File: src/rtl/mdio_controller.sv
// MDIO management-frame controller: shifts one 32-bit frame out on MDIO/MDC,
// turning the bus around and capturing 16 data bits on read frames.
// Latency: 1 + 64*HALF_PERIOD + 1 CLK from start acceptance to DONE; starts are dropped while BUSY.
//
// Ports:
//   CLK, RESET          system clock (rising edge), async active-low reset
//   MDIO_START, T_DATA  frame request and frame word {ST, OP, PHYAD, REGAD, TA, data}
//   MDIO_IN             serial data from the PHY during read frames
//   MDC, MDIO_OUT/OE    management clock, serial data (MSB first) and drive enable
//   RD_DATA, DATA_RDY   captured read data and its one-CLK valid pulse
//   BUSY, DONE          frame in progress, one-CLK end-of-frame pulse
module mdio_controller #(
  parameter int HALF_PERIOD = 1
) (
  input  logic        CLK,
  input  logic        RESET,
  input  logic        MDIO_START,
  input  logic [31:0] T_DATA,
  input  logic        MDIO_IN,
  output logic        MDC,
  output logic        MDIO_OUT,
  output logic        MDIO_OE,
  output logic [15:0] RD_DATA,
  output logic        DATA_RDY,
  output logic        BUSY,
  output logic        DONE
);

  typedef enum logic [1:0] {
    S_IDLE   = 2'd0,
    S_XFER   = 2'd1,
    S_FINISH = 2'd2
  } state_e;

  localparam logic [7:0] HALF_LAST   = 8'(HALF_PERIOD - 1);
  localparam logic [1:0] OP_READ     = 2'b10;
  localparam logic [4:0] LAST_BIT    = 5'd31;
  // Read frames release the bus at the TA field (bit 14) and sample data from bit 16.
  localparam logic [4:0] TA_BIT      = 5'd14;
  localparam logic [4:0] CAPT_BIT    = 5'd16;

  state_e      state_q, state_d;
  logic [31:0] shreg_q, shreg_d;
  logic        is_rd_q, is_rd_d;
  logic [4:0]  bit_cnt_q, bit_cnt_d;
  logic [7:0]  half_cnt_q, half_cnt_d;
  logic        mdc_q, mdc_d;
  logic [15:0] rd_shift_q, rd_shift_d;
  logic [15:0] rd_data_q, rd_data_d;

  always_ff @(posedge CLK or negedge RESET) begin
    if (!RESET) begin
      state_q <= S_IDLE;
    end else begin
      state_q <= state_d;
    end
  end

  always_ff @(posedge CLK or negedge RESET) begin
    if (!RESET) begin
      shreg_q    <= '0;
      is_rd_q    <= 1'b0;
      bit_cnt_q  <= '0;
      half_cnt_q <= '0;
      mdc_q      <= 1'b0;
      rd_shift_q <= '0;
      rd_data_q  <= '0;
    end else begin
      shreg_q    <= shreg_d;
      is_rd_q    <= is_rd_d;
      bit_cnt_q  <= bit_cnt_d;
      half_cnt_q <= half_cnt_d;
      mdc_q      <= mdc_d;
      rd_shift_q <= rd_shift_d;
      rd_data_q  <= rd_data_d;
    end
  end

  always_comb begin
    state_d    = state_q;
    shreg_d    = shreg_q;
    is_rd_d    = is_rd_q;
    bit_cnt_d  = bit_cnt_q;
    half_cnt_d = half_cnt_q;
    mdc_d      = mdc_q;
    rd_shift_d = rd_shift_q;
    rd_data_d  = rd_data_q;

    case (state_q)
      S_IDLE: begin
        if (MDIO_START) begin
          state_d    = S_XFER;
          shreg_d    = T_DATA;
          is_rd_d    = (T_DATA[29:28] == OP_READ);
          bit_cnt_d  = '0;
          half_cnt_d = '0;
          mdc_d      = 1'b0;
          rd_shift_d = '0;
        end
      end

      S_XFER: begin
        if (half_cnt_q == HALF_LAST) begin
          half_cnt_d = '0;
          if (!mdc_q) begin
            // End of low phase: MDC rises, PHY data is sampled on this edge.
            mdc_d = 1'b1;
            if (is_rd_q && (bit_cnt_q >= CAPT_BIT)) begin
              rd_shift_d = {rd_shift_q[14:0], MDIO_IN};
            end
          end else begin
            // End of high phase: bit complete, MDC falls and the next bit goes out.
            mdc_d = 1'b0;
            if (bit_cnt_q == LAST_BIT) begin
              state_d = S_FINISH;
              // Publish read data only once the whole field has been captured.
              if (is_rd_q) begin
                rd_data_d = rd_shift_q;
              end
            end else begin
              bit_cnt_d = bit_cnt_q + 5'd1;
              shreg_d   = {shreg_q[30:0], 1'b0};
            end
          end
        end else begin
          half_cnt_d = half_cnt_q + 8'd1;
        end
      end

      S_FINISH: begin
        state_d   = S_IDLE;
        bit_cnt_d = '0;
      end

      default: begin
        state_d = S_IDLE;
      end
    endcase
  end

  // All outputs decode directly from flops, so they only move on CLK edges.
  assign MDC      = mdc_q;
  assign MDIO_OE  = (state_q == S_XFER) && (!is_rd_q || (bit_cnt_q < TA_BIT));
  assign MDIO_OUT = MDIO_OE & shreg_q[31];
  assign BUSY     = (state_q != S_IDLE);
  assign DONE     = (state_q == S_FINISH);
  assign DATA_RDY = DONE & is_rd_q;
  assign RD_DATA  = rd_data_q;

endmodule
File: config.mk
export PLATFORM = asap7
export DESIGN_NAME = mdio_controller
export DESIGN_NICKNAME = d
export VERILOG_FILES = /design/src/rtl/mdio_controller.sv
export SDC_FILE = /design/constraint.sdc
export NUM_CORES = 1
export LEC_CHECK = 0
export BUFFER_PORTS_ARGS = -buffer_cell BUFx4_ASAP7_75t_R
export CORE_ASPECT_RATIO = 0.5
export CORE_MARGIN = 1
export CORE_UTILIZATION = 50
export CORNER = TC
export CTS_CLUSTER_SIZE = 10
export DETAILED_ROUTE_END_ITERATION = 7
export GPL_TIMING_DRIVEN = 1
export PLACE_DENSITY = 0.79
export SYNTH_ARGS = -nofsm -noshare
export SYNTH_HDL_FRONTEND = slang
export SYNTH_SLANG_ARGS = --single-unit
File: constraint.sdc
# times in ps, capacitances in fF
create_clock -name CLK -period 800 [get_ports CLK]
set_input_delay 80 -clock CLK [delete_from_list [all_inputs] [get_ports CLK]]
set_output_delay 80 -clock CLK [all_outputs]
set_load 2 [all_outputs]
==> run_results.csv, run 1 <==
group,metric,value,unit
outcome,status,"finished, final reports clean",
route,viasPerCell,7.642,
timing,setup_tns,0,ps
cts,cts-root-buf,"BUFx4",
yosys,synth_area_leader_cell,"DFFASRHQNx1",
final_layout,utilization,59.42,%
timing,hold_viol,0,
route,wl,1263,um
yosys,synth.avg_cell_area,0.1451,sq um
cts,worstSkewPairLatency,65,ps
yosys,ys_top_cells_by_area,"DFFASRHQNx1, OA21x2, AO222x2",
floorplanning,start_util,52.33,%
power,ir_worst_vdd,0.001369,V
yosys,yosysSeqAreaShare,46.10,%
timing,drv_slew,0,
yosys,netlist_area,66.60,sq um
worst_setup_path,path_max_fanout,47,
route,drt-initial-drc-count,205,
yosys,netlist_top_cells_count,"DFFASRHQNx1, INVx1, OA21x2, AO21x1, OR3x1",
floorplanning,core,127.3,sq um
floorplanning,fp.dieW,18.32,um
final_layout,final_nets,604,
cts,cts.hold.buffers_added,0,
worst_setup_path,worstPathRequired,847,ps
route,drc,0,
final_layout,diodes,0,
worst_setup_path,r2r-start,"state_q[1]$_DFFE_PN0P_",
global_routing,grt_pass1_wl,2071,um
route,drtPass1Iterations,4,
floorplanning,dieArea,186.2,sq um
route,wl_m4,142,um
yosys,yosysUniqueCellTypes,32,
global_routing,use_m3,16.71,%
global_routing,top_usage_layer,"M2",
global_routing,grt_overflow_total,0,
placement,hpwl,797.5,um
final_layout,layout-drive-gt1-share,31.41,%
timing,fin_skew,4.195,ps
timing,post-route-period-util,61.81,%
floorplanning,die_y,10.16,um
route,dr_total_vias,4822,
yosys,yosys_warnings,1,
timing,rsz0062_at_grt,"no",
timing,setup_viol,0,
timing,timing.fmax,2022,MHz
global_routing,m4_usage,2.813,%
worst_setup_path,critPathCapture,"shreg_q[17]$_DFFE_PN0P_",
placement,globalplace.congestion,0.5540,
cts,cts_buffers,9,
global_routing,grt_max_degree,82,
cts,cts_setup_buffers,0,
power,power.total,0.3641,mW
worst_setup_path,r2r-end,"shreg_q[17]$_DFFE_PN0P_",
route,m2_length,469,um
yosys,syn-instance-count,459,
worst_setup_path,worst_r2r_path_depth,4,
run,drv_cap,0,
min_path,hp-class,"input pin to flip-flop",
cts,cts_tree,"done",
timing,slew_headroom,23.73,%
route,antenna_left,0,
route,wl_m3,608,um
final_layout,fill_cells,696,
timing,tightestPinTransition,244.1,ps
cts,clk_pin_slew,26,ps
worst_setup_path,criticalPathCategory,"flip-flop to flip-flop",
worst_setup_path,r2r_slack,306,ps
final_layout,synthToLayoutAreaGrowth,13.55,%
floorplanning,io_pins,58,
yosys,synth_top_flop_cell,"DFFASRHQNx1",
worst_setup_path,crit_path_start_kind,"flip-flop",
cts,cts_buffer_depth,2,
worst_setup_path,crit_path_start,"state_q[1]$_DFFE_PN0P_",
power,p_leak,57.56,nW
global_routing,gr-usage-all-layers,8.554,%
yosys,yosys_register_bits,81,
yosys,synth_top_area_share,46.10,%
route,avgRoutedWirePerCell,2.002,um
yosys,yosysMostFrequentCell,"DFFASRHQNx1",
timing,layout_min_cycle_time,494.5,ps
cts,clock-sinks,81,
cts,h-tree-depth,3,
placement,port_buffers,57,
worst_setup_path,critPathArrivalTime,541,ps
worst_setup_path,worstSetupEndpointType,"flip-flop",
power,cellPowerDensity,4815,nW/um^2
cts,ctsResizeCount,0,
global_routing,grtUsagem2,19.87,%
yosys,async_flop_share,100.0,%
global_routing,grt_pass1_vias,4403,
floorplanning,rows,29,
-- stage by stage --
step / std cells / hold slack [ps] / cell area, sq um / worst slack [ps]
finish: 631 / 39.30 / 75.63 / 305.5
global route: 631 / 34.67 / 75.63 / 288.4
CTS: 631 / 38.26 / 75.63 / 306.2
detailed placement: 615 / 57.64 / 74.04 / 314.8
global placement: 615 / 57.91 / 74.04 / 319.5
floorplan: 539 / 54.73 / 70.10 / 511.5
-- state kept, by name (all words and copies together), names as in the netlist --
name / count
RD_DATA: 16
rd_shift_q: 16
bit_cnt_q: 5
is_rd_q: 1
state_q: 2
half_cnt_q: 8
MDC: 1
shreg_q: 32
-- report_power, final --
group | switching [mW] | internal (mW) | leakage (nW)
sequential | 0.0231 | 0.149 | 13.8
combinational | 0.0534 | 0.0664 | 41.9
clock | 0.0421 | 0.0301 | 1.88
-- how the worst min path moves through the flow --
stage | from | endpoint | cells past startpoint
6_report | MDIO_IN | rd_shift_q[0]$_DFFE_PN0P_ | 3
5_1_grt | MDIO_IN | rd_shift_q[0]$_DFFE_PN0P_ | 3
4_1_cts | MDIO_IN | rd_shift_q[0]$_DFFE_PN0P_ | 3
3_5_place_dp | rd_shift_q[15]$_DFFE_PN0P_ | rd_shift_q[15]$_DFFE_PN0P_ | 1
3_3_place_gp | rd_shift_q[15]$_DFFE_PN0P_ | rd_shift_q[15]$_DFFE_PN0P_ | 1
2_1_floorplan | shreg_q[0]$_DFFE_PN0P_ | shreg_q[0]$_DFFE_PN0P_ | 1
-- per-layer routing --
metal / vias up / share of wire (%)
M1: 1780 / -
M2: 2653 / 37
M3: 340 / 48
M4: 47 / 11
M5: 2 / 3.3
M6: 0 / 0
M7: - / 0
-- critical path: stages, from the launching register on --
cell and delay, ps:
DFFASRHQNx1 117, BUFx3 57, AND2x2 85, AOI22x1 147
OA21x2 51
-- placed cells by master (no fill, tap or decap) --
| master | Yosys | final |
|---|---|---|
| DFFASRHQNx1 | 81 | 81 |
| TIEHIx1 | 1 | 81 |
| INVx1 | 79 | 79 |
| BUFx4 | 0 | 66 |
| OA21x2 | 55 | 55 |
| AO21x1 | 43 | 43 |
| OR3x1 | 39 | 39 |
| AO222x2 | 31 | 31 |
| OAI22x1 | 17 | 17 |
| OR4x1 | 17 | 17 |
| OAI21x1 | 9 | 9 |
| AND2x2 | 7 | 7 |
| AND3x1 | 5 | 5 |
| AND4x1 | 5 | 5 |
| BUFx3 | 3 | 5 |
| NAND2x1 | 4 | 4 |
| OR2x2 | 3 | 3 |
| AO221x1 | 3 | 3 |
| AOI21x1 | 3 | 3 |
| OR5x1 | 2 | 2 |
| AND5x1 | 2 | 2 |
| OA211x2 | 2 | 2 |
| INVx3 | 0 | 2 |
| INVx4 | 0 | 2 |
| BUFx2 | 33 | 2 |
| AND4x2 | 1 | 1 |
| NAND3x2 | 1 | 1 |
| NAND3x1 | 1 | 1 |
| AOI22x1 | 1 | 1 |
| XNOR2x2 | 1 | 1 |
| NOR2x1 | 1 | 1 |
| NOR3x2 | 1 | 1 |
| BUFx10 | 0 | 1 |
-- final cells by class --
| type | count | area [sq um] | share of cell area (%) |
|---|---|---|---|
| multi-input cells | 254 | 28.39 | 37.54 |
| flip-flops and latches | 81 | 30.71 | 40.60 |
| inverters | 79 | 3.455 | 4.569 |
| clock inverters | 4 | 0.3208 | 0.4241 |
| repair buffers | 62 | 6.255 | 8.271 |
| clock buffers | 12 | 1.268 | 1.677 |
| well taps | 58 | 1.691 | 2.236 |
| tie cells | 81 | 3.543 | 4.685 |
-- logic make-up after synthesis --
family | synth area share [%]
buffers and inverters | 11.21
DFF | 46.10
other | 0.06567
xor gates and xnor gates | 0.2408
AOI/OAI and AO/OA | 29.27
and+or+nand+nor | 13.11
Note: power is estimated with default switching activity, not from simulation.
==> run 2: changes to the inputs <==
PLACE_DENSITY = 0.82   (was 0.79)
clock period = 450 ps   (was 800 ps; I/O delays follow)
==> run 2 against run 1 <==
Critical path depth rose by 1. Cell area rose by 0.71%. Cell count rose by 0.95%. Flip-flop and latch count did not move. Wire length fell by 0.71%. Clock skew rose by 0.68 ps. Combinational power rose by 79%. Sequential share of layout area fell by 0.29 points. Setup slack got worse by 230 ps. Clock power rose by 77%. Largest power group unchanged.
==> run_results.csv, run 2 (synthesized netlist as in run 1, its figures left out) <==
group,metric,value,unit
placement,pre_cts_slack,87.58,ps
worst_setup_path,path_max_fanout,39,
final_layout,top_register,"shreg_q",
route,viasPerCell,7.681,
final_layout,post-route-cell-area,76.17,sq um
cts,clock-sinks,81,
floorplanning,fp.dieW,18.32,um
timing,setup_viol,0,
global_routing,grtUsagem2,19.21,%
cts,cts_tree,"done",
final_layout,utilization,59.85,%
timing,post-route-period-util,84.28,%
timing,tightestPinTransition,223.1,ps
floorplanning,dieArea,186.2,sq um
cts,cts-root-buf,"BUFx4",
floorplanning,core,127.3,sq um
worst_setup_path,worstSetupEndpointType,"primary output",
placement,hpwl,808.6,um
floorplanning,rows,29,
route,antenna_left,0,
final_layout,layout-drive-gt1-share,32.12,%
route,wl,1254,um
floorplanning,io_pins,58,
final_layout,final_cell_mix,"DFFASRHQNx1, TIEHIx1, INVx1",
power,p_leak,58.64,nW
placement,globalplace.congestion,0.5266,
cts,cts.hold.buffers_added,0,
cts,cts_buffer_depth,2,
timing,timing.fmax,2637,MHz
route,drtPass1Iterations,4,
route,drc,0,
cts,clk_pin_slew,25,ps
global_routing,grt_overflow_total,0,
timing,rsz0062_at_grt,"no",
timing,hold_viol,0,
timing,setup_tns,0,ps
power,cellPowerDensity,8488,nW/um^2
global_routing,m4_usage,2.854,%
outcome,status,"finished, final reports clean",
worst_setup_path,critPathArrivalTime,334,ps
placement,port_buffers,57,
timing,layout_min_cycle_time,379.2,ps
min_path,hp-class,"input pin to asynchronous set/reset pin",
worst_setup_path,criticalPathCategory,"flip-flop to primary output",
timing,finalWorstSetupSlack,70.76,ps
cts,h-tree-depth,3,
floorplanning,start_util,52.33,%
timing,slew_headroom,30.29,%
timing,drv_slew,0,
global_routing,top_usage_layer,"M2",
route,drt-initial-drc-count,200,
final_layout,largest_reg_flops,32,
worst_setup_path,worstPathRequired,405,ps
route,avgRoutedWirePerCell,1.969,um
final_layout,diodes,0,
cts,worstSkewPairLatency,65,ps
route,dr_total_vias,4893,
worst_setup_path,crit_path_start_kind,"flip-flop",
global_routing,grt_pass1_wl,2047,um
timing,fin_skew,4.874,ps
global_routing,grt_max_degree,82,
global_routing,grt_pass1_vias,4431,
cts,cts_buffers,9,
run,drv_cap,0,
placement,postPlaceCellArea,74.47,sq um
final_layout,synthToLayoutAreaGrowth,14.36,%
cts,ctsResizeCount,0,
global_routing,use_m3,16.83,%
final_layout,final_nets,610,
global_routing,gr-usage-all-layers,8.399,%
power,ir_worst_vdd,0.002511,V
cts,cts_setup_buffers,0,
worst_setup_path,worst_r2r_path_depth,6,
floorplanning,die_y,10.16,um
run 2: cell types whose count changed in the layout (fill, tap and decap cells not counted):
cell,delta
BUFx3,+5
INVx3,+2
BUFx2,-1
INVx4,-1
INVx6,+1
run 2: worst max-delay path, stage by stage, from the launching register on:
cell and delay, ps:
DFFASRHQNx1 67, BUFx3 52, INVx1 27, BUFx3 55
AND3x1 37, BUFx4 26
run 2: layout make-up:
type	instances	area (sq um)
timing repair buffer	68	6.765
clock inverter	6	0.4957
fill	693	51.10
sequential	81	30.71
multi-input combinational	254	28.39
clock buffer	10	1.123
tie	81	3.543
tap	58	1.691
inverter	79	3.455
run 2: path summary, 6_finish.rpt:
check | end | slack (ps) | from
worst max-delay path | DATA_RDY | 71 | state_q[1]$_DFFE_PN0P_
worst min register to register | shreg_q[0]$_DFFE_PN0P_ | 57 | shreg_q[0]$_DFFE_PN0P_
worst max register to register | rd_shift_q[12]$_DFFE_PN0P_ | 72 | state_q[0]$_DFFE_PN0P_
worst min-delay path | shreg_q[9]$_DFFE_PN0P_ | 7 | RESET
min in group CLK | rd_shift_q[0]$_DFFE_PN0P_ | 19 | MDIO_IN
max in group asynchronous | rd_shift_q[11]$_DFFE_PN0P_ | 380 | RESET
run 2: metrics by stage:
step                hold slack, ps  power [mW]  instances
floorplan                    23.84      0.4911        539
global placement             56.53      0.5185        620
detailed placement           58.38      0.5217        620
CTS                          1.219      0.6465        636
global route                 10.41      0.6668        637
finish                       6.504      0.6465        637
run 2: metal layers:
layer / vias to the layer above / routed length (um)
M3: 386 / 616
M1: 1791 / -
M5: 0 / 39
M2: 2671 / 449
M6: 0 / 0
M4: 45 / 149
M7: - / 0
run 2: report_power, final:
group          switching, mW  internal, mW  total [mW]
Combinational         0.0964         0.119       0.215
Clock                 0.0765        0.0515       0.128
Sequential            0.0384         0.265       0.303
==> run 3: changes to the inputs <==
ABC_AREA = 1   (was default)
PLACE_DENSITY = 0.79   (was 0.82)
clock period = 380 ps   (was 450 ps; I/O delays follow)
==> run 3 against run 2 <==
Combinational power fell by 89%. Setup slack got worse by 47 ps. Critical path type unchanged. Hold slack improved by 1.5 ps. Non-clock buffer count rose by 1. First-iteration DRC count fell by 38%. Utilization fell by 0.80 points. Sequential share of layout area fell by 3.8 points. Flip-flop and latch count did not move. Largest cell class is now multi-input gates. Register-to-register slack got worse by 31 ps. Die area rose by 7.7%. Clock skew fell by 0.59 ps. Critical path depth rose by 1.
==> run_results.csv, run 3 <==
group,metric,value,unit
final_layout,top_register,"shreg_q",
cts,clock-sinks,81,
route,drc,0,
cts,cts-root-buf,"BUFx4",
final_layout,largest_reg_flops,32,
floorplanning,core,142.4,sq um
placement,globalplace.congestion,0.5793,
floorplanning,rows,31,
cts,cts_setup_buffers,0,
timing,setup_tns,0,ps
timing,timing.fmax,2810,MHz
route,viasPerCell,6.446,
yosys,yosysUniqueCellTypes,26,
floorplanning,start_util,51.05,%
timing,slew_headroom,35.42,%
yosys,synth_area_leader_cell,"DFFASRHQNx1",
power,ir_worst_vdd,0.001385,V
route,drtPass1Iterations,3,
route,wl,1206,um
power,switching_power,0.1036,mW
worst_setup_path,crit_buf_inv,3,
cts,cts_tree,"done",
worst_setup_path,cp_cell_sequence,"INVx4, NAND2x2, INVx2, OA21x2, AND2x2, BUFx4",
worst_setup_path,critPathArrivalTime,318,ps
cts,cts_buffers,9,
timing,post-route-period-util,93.65,%
power,pwr-share-comb,7.2,%
yosys,yosys_warnings,1,
worst_setup_path,worstPathRequired,342,ps
timing,hold_viol,0,
final_layout,layout_commonest_cell,"NAND2x1",
worst_setup_path,cp_slowest_stage_delay,96,ps
run,drv_cap,0,
power,p_seq_share,43.4,%
final_layout,synthToLayoutAreaGrowth,15.67,%
yosys,synth_top_area_share,42.25,%
timing,setup_viol,0,
worst_setup_path,path_delay_family,"flip-flops",
timing,whs,7.977,ps
power,cellPowerDensity,3873,nW/um^2
yosys,yosysMostFrequentCell,"NAND2x1",
yosys,yosys_register_bits,81,
final_layout,final_nets,700,
yosys,netlist_area,72.68,sq um
global_routing,gr-usage-all-layers,7.734,%
final_layout,diodes,0,
power,clock_power_share,49.5,%
timing,drv_slew,0,
final_layout,multi_input_area,35.24,sq um
outcome,status,"finished, final reports clean",
worst_setup_path,criticalPathCategory,"flip-flop to primary output",
worst_setup_path,worstSetupEndpointType,"primary output",
power,p_leak,69.74,nW
global_routing,grt_pass1_vias,4672,
timing,rsz0062_at_grt,"no",
min_path,hp-class,"input pin to asynchronous set/reset pin",
final_layout,final_cell_mix,"NAND2x1, INVx1, DFFASRHQNx1, TIEHIx1, OAI21x1",
route,drt-initial-drc-count,124,
global_routing,grt_pass1_wl,2059,um
worst_setup_path,slowest_stage,"DFFASRHQNx1",
timing,fin_skew,4.283,ps
floorplanning,io_pins,58,
worst_setup_path,crit_path_start_kind,"flip-flop",
power,swShare,31.82,%
yosys,yosysSeqAreaShare,42.25,%
cts,clk_pin_slew,25,ps
power,p_int,0.2219,mW
yosys,netlist_top_cells_count,"NAND2x1, INVx1, DFFASRHQNx1, OAI21x1, NOR2x1",
timing,layout_min_cycle_time,355.9,ps
cts,h-tree-depth,3,
timing,tightestPinTransition,206.6,ps
worst_setup_path,path_max_fanout,8,
yosys,synth_top_flop_cell,"DFFASRHQNx1",
global_routing,grt_max_degree,82,
cts,cts_buffer_depth,2,
floorplanning,fp.dieW,19.05,um
final_layout,fill_cells,755,
yosys,async_flop_share,100.0,%
placement,port_buffers,57,
global_routing,grt_overflow_total,0,
yosys,syn-instance-count,536,
yosys,ys_top_cells_by_area,"DFFASRHQNx1, OAI21x1, NAND2x1",
final_layout,seq_area,30.71,sq um
final_layout,layout-drive-gt1-share,15.40,%
placement,hpwl,840.8,um
route,dr_total_vias,4712,
yosys,synth.avg_cell_area,0.1356,sq um
floorplanning,dieArea,200.5,sq um
route,antenna_left,0,
floorplanning,die_y,10.53,um
route,avgRoutedWirePerCell,1.650,um
cts,worstSkewPairLatency,64,ps
run 3: cell count changes after synthesis, moves of 5 or more:
cell	change
AND4x1	-5
AO21x1	-6
AO222x2	-31
BUFx2	-20
BUFx3	+10
NAND2x1	+94
NAND3x1	+37
NOR2x1	+53
OA21x2	-50
OAI21x1	+66
OAI22x1	-15
OR3x1	-38
OR4x1	-15
run 3: timing repair:
item / 4_1_cts / 5_1_grt
endpoints found under the hold margin: 1 / 0
hold buffers: 1 / 0
gates resized for setup: 0 / 0
run 3: logic make-up (layout without fill, tap and decap cells):
group / after synthesis / in the layout / share of synthesized area, %
xor gates and xnor gates: 1 / 1 / 0.2207
DFF: 81 / 81 / 42.25
and+or+nand+nor: 208 / 208 / 29.39
AOI/OAI and AO/OA: 127 / 127 / 18.88
buffers and inverters: 118 / 171 / 9.208
other: 1 / 81 / 0.06018
run 3: path summary, 6_finish.rpt:
check                                           from                          to  slack (ps)  cells past startpoint
max reg2reg                   state_q[0]$_DFFE_PN0P_      shreg_q[7]$_DFFE_PN0P_          41                      8
min reg2reg                rd_shift_q[6]$_DFFE_PN0P_      RD_DATA[6]$_DFFE_PN0P_          52                      1
max in group asynchronous                      RESET  rd_shift_q[13]$_DFFE_PN0P_         319                      1
min in group CLK                          T_DATA[29]         is_rd_q$_DFFE_PN0P_          13                      3
min                                            RESET     shreg_q[23]$_DFFE_PN0P_           8                      1
max                           state_q[0]$_DFFE_PN0P_                    MDIO_OUT          24                      6
run 3: final cells by class:
cell class              count  area share [%]
repair buffers             69           8.567
clock buffers              13           1.717
clock inverters             3          0.3295
tie cells                  81           4.214
inverters                  86           4.579
flip-flops and latches     81           36.52
multi-input cells         336           41.92
well taps                  62           2.151
run 3: worst register-to-register path: stages (launching register included):
cell,delay (ps)
DFFASRHQNx1,96
INVx4,28
NAND2x2,22
INVx2,30
OAI21x1,29
NAND2x2,22
BUFx6f,47
NAND3x1,31
NAND2x1,17
run 3: layer usage:
layer | vias to the layer above | track usage [%] | routed length (um) | share of wire (%)
M1 | 1848 | - | - | -
M2 | 2618 | 17.50 | 468 | 39
M3 | 199 | 15.91 | 609 | 50
M4 | 47 | 2.228 | 87 | 7.2
M5 | 0 | 2.055 | 40 | 3.3
M6 | 0 | 0 | 0 | 0
M7 | - | 0 | 0 | 0
run 3: metrics by stage:
step                      setup WS, ps  util [%]  total power [mW]  area, sq um  instances
after floorplan                  96.06         -            0.1535        76.18        616
after global placement           50.83     57.79            0.1690        82.27        714
after detailed placement         44.28     57.79            0.1690        82.27        714
after CTS                        22.65     59.05            0.3272        84.07        731
after global routing             13.30     59.05            0.3362        84.07        731
final                            24.12     59.05            0.3256        84.07        731
run 3: power groups by stage:
| stage | logic [mW] | registers, mW | clock network [mW] |
|---|---|---|---|
| 2_1_floorplan | 0.00758 | 0.146 | 0 |
| 3_3_place_gp | 0.0230 | 0.146 | 0 |
| 3_5_place_dp | 0.0230 | 0.146 | 0 |
| 4_1_cts | 0.0232 | 0.141 | 0.163 |
| 5_1_grt | 0.0249 | 0.141 | 0.170 |
| 6_report | 0.0234 | 0.141 | 0.161 |
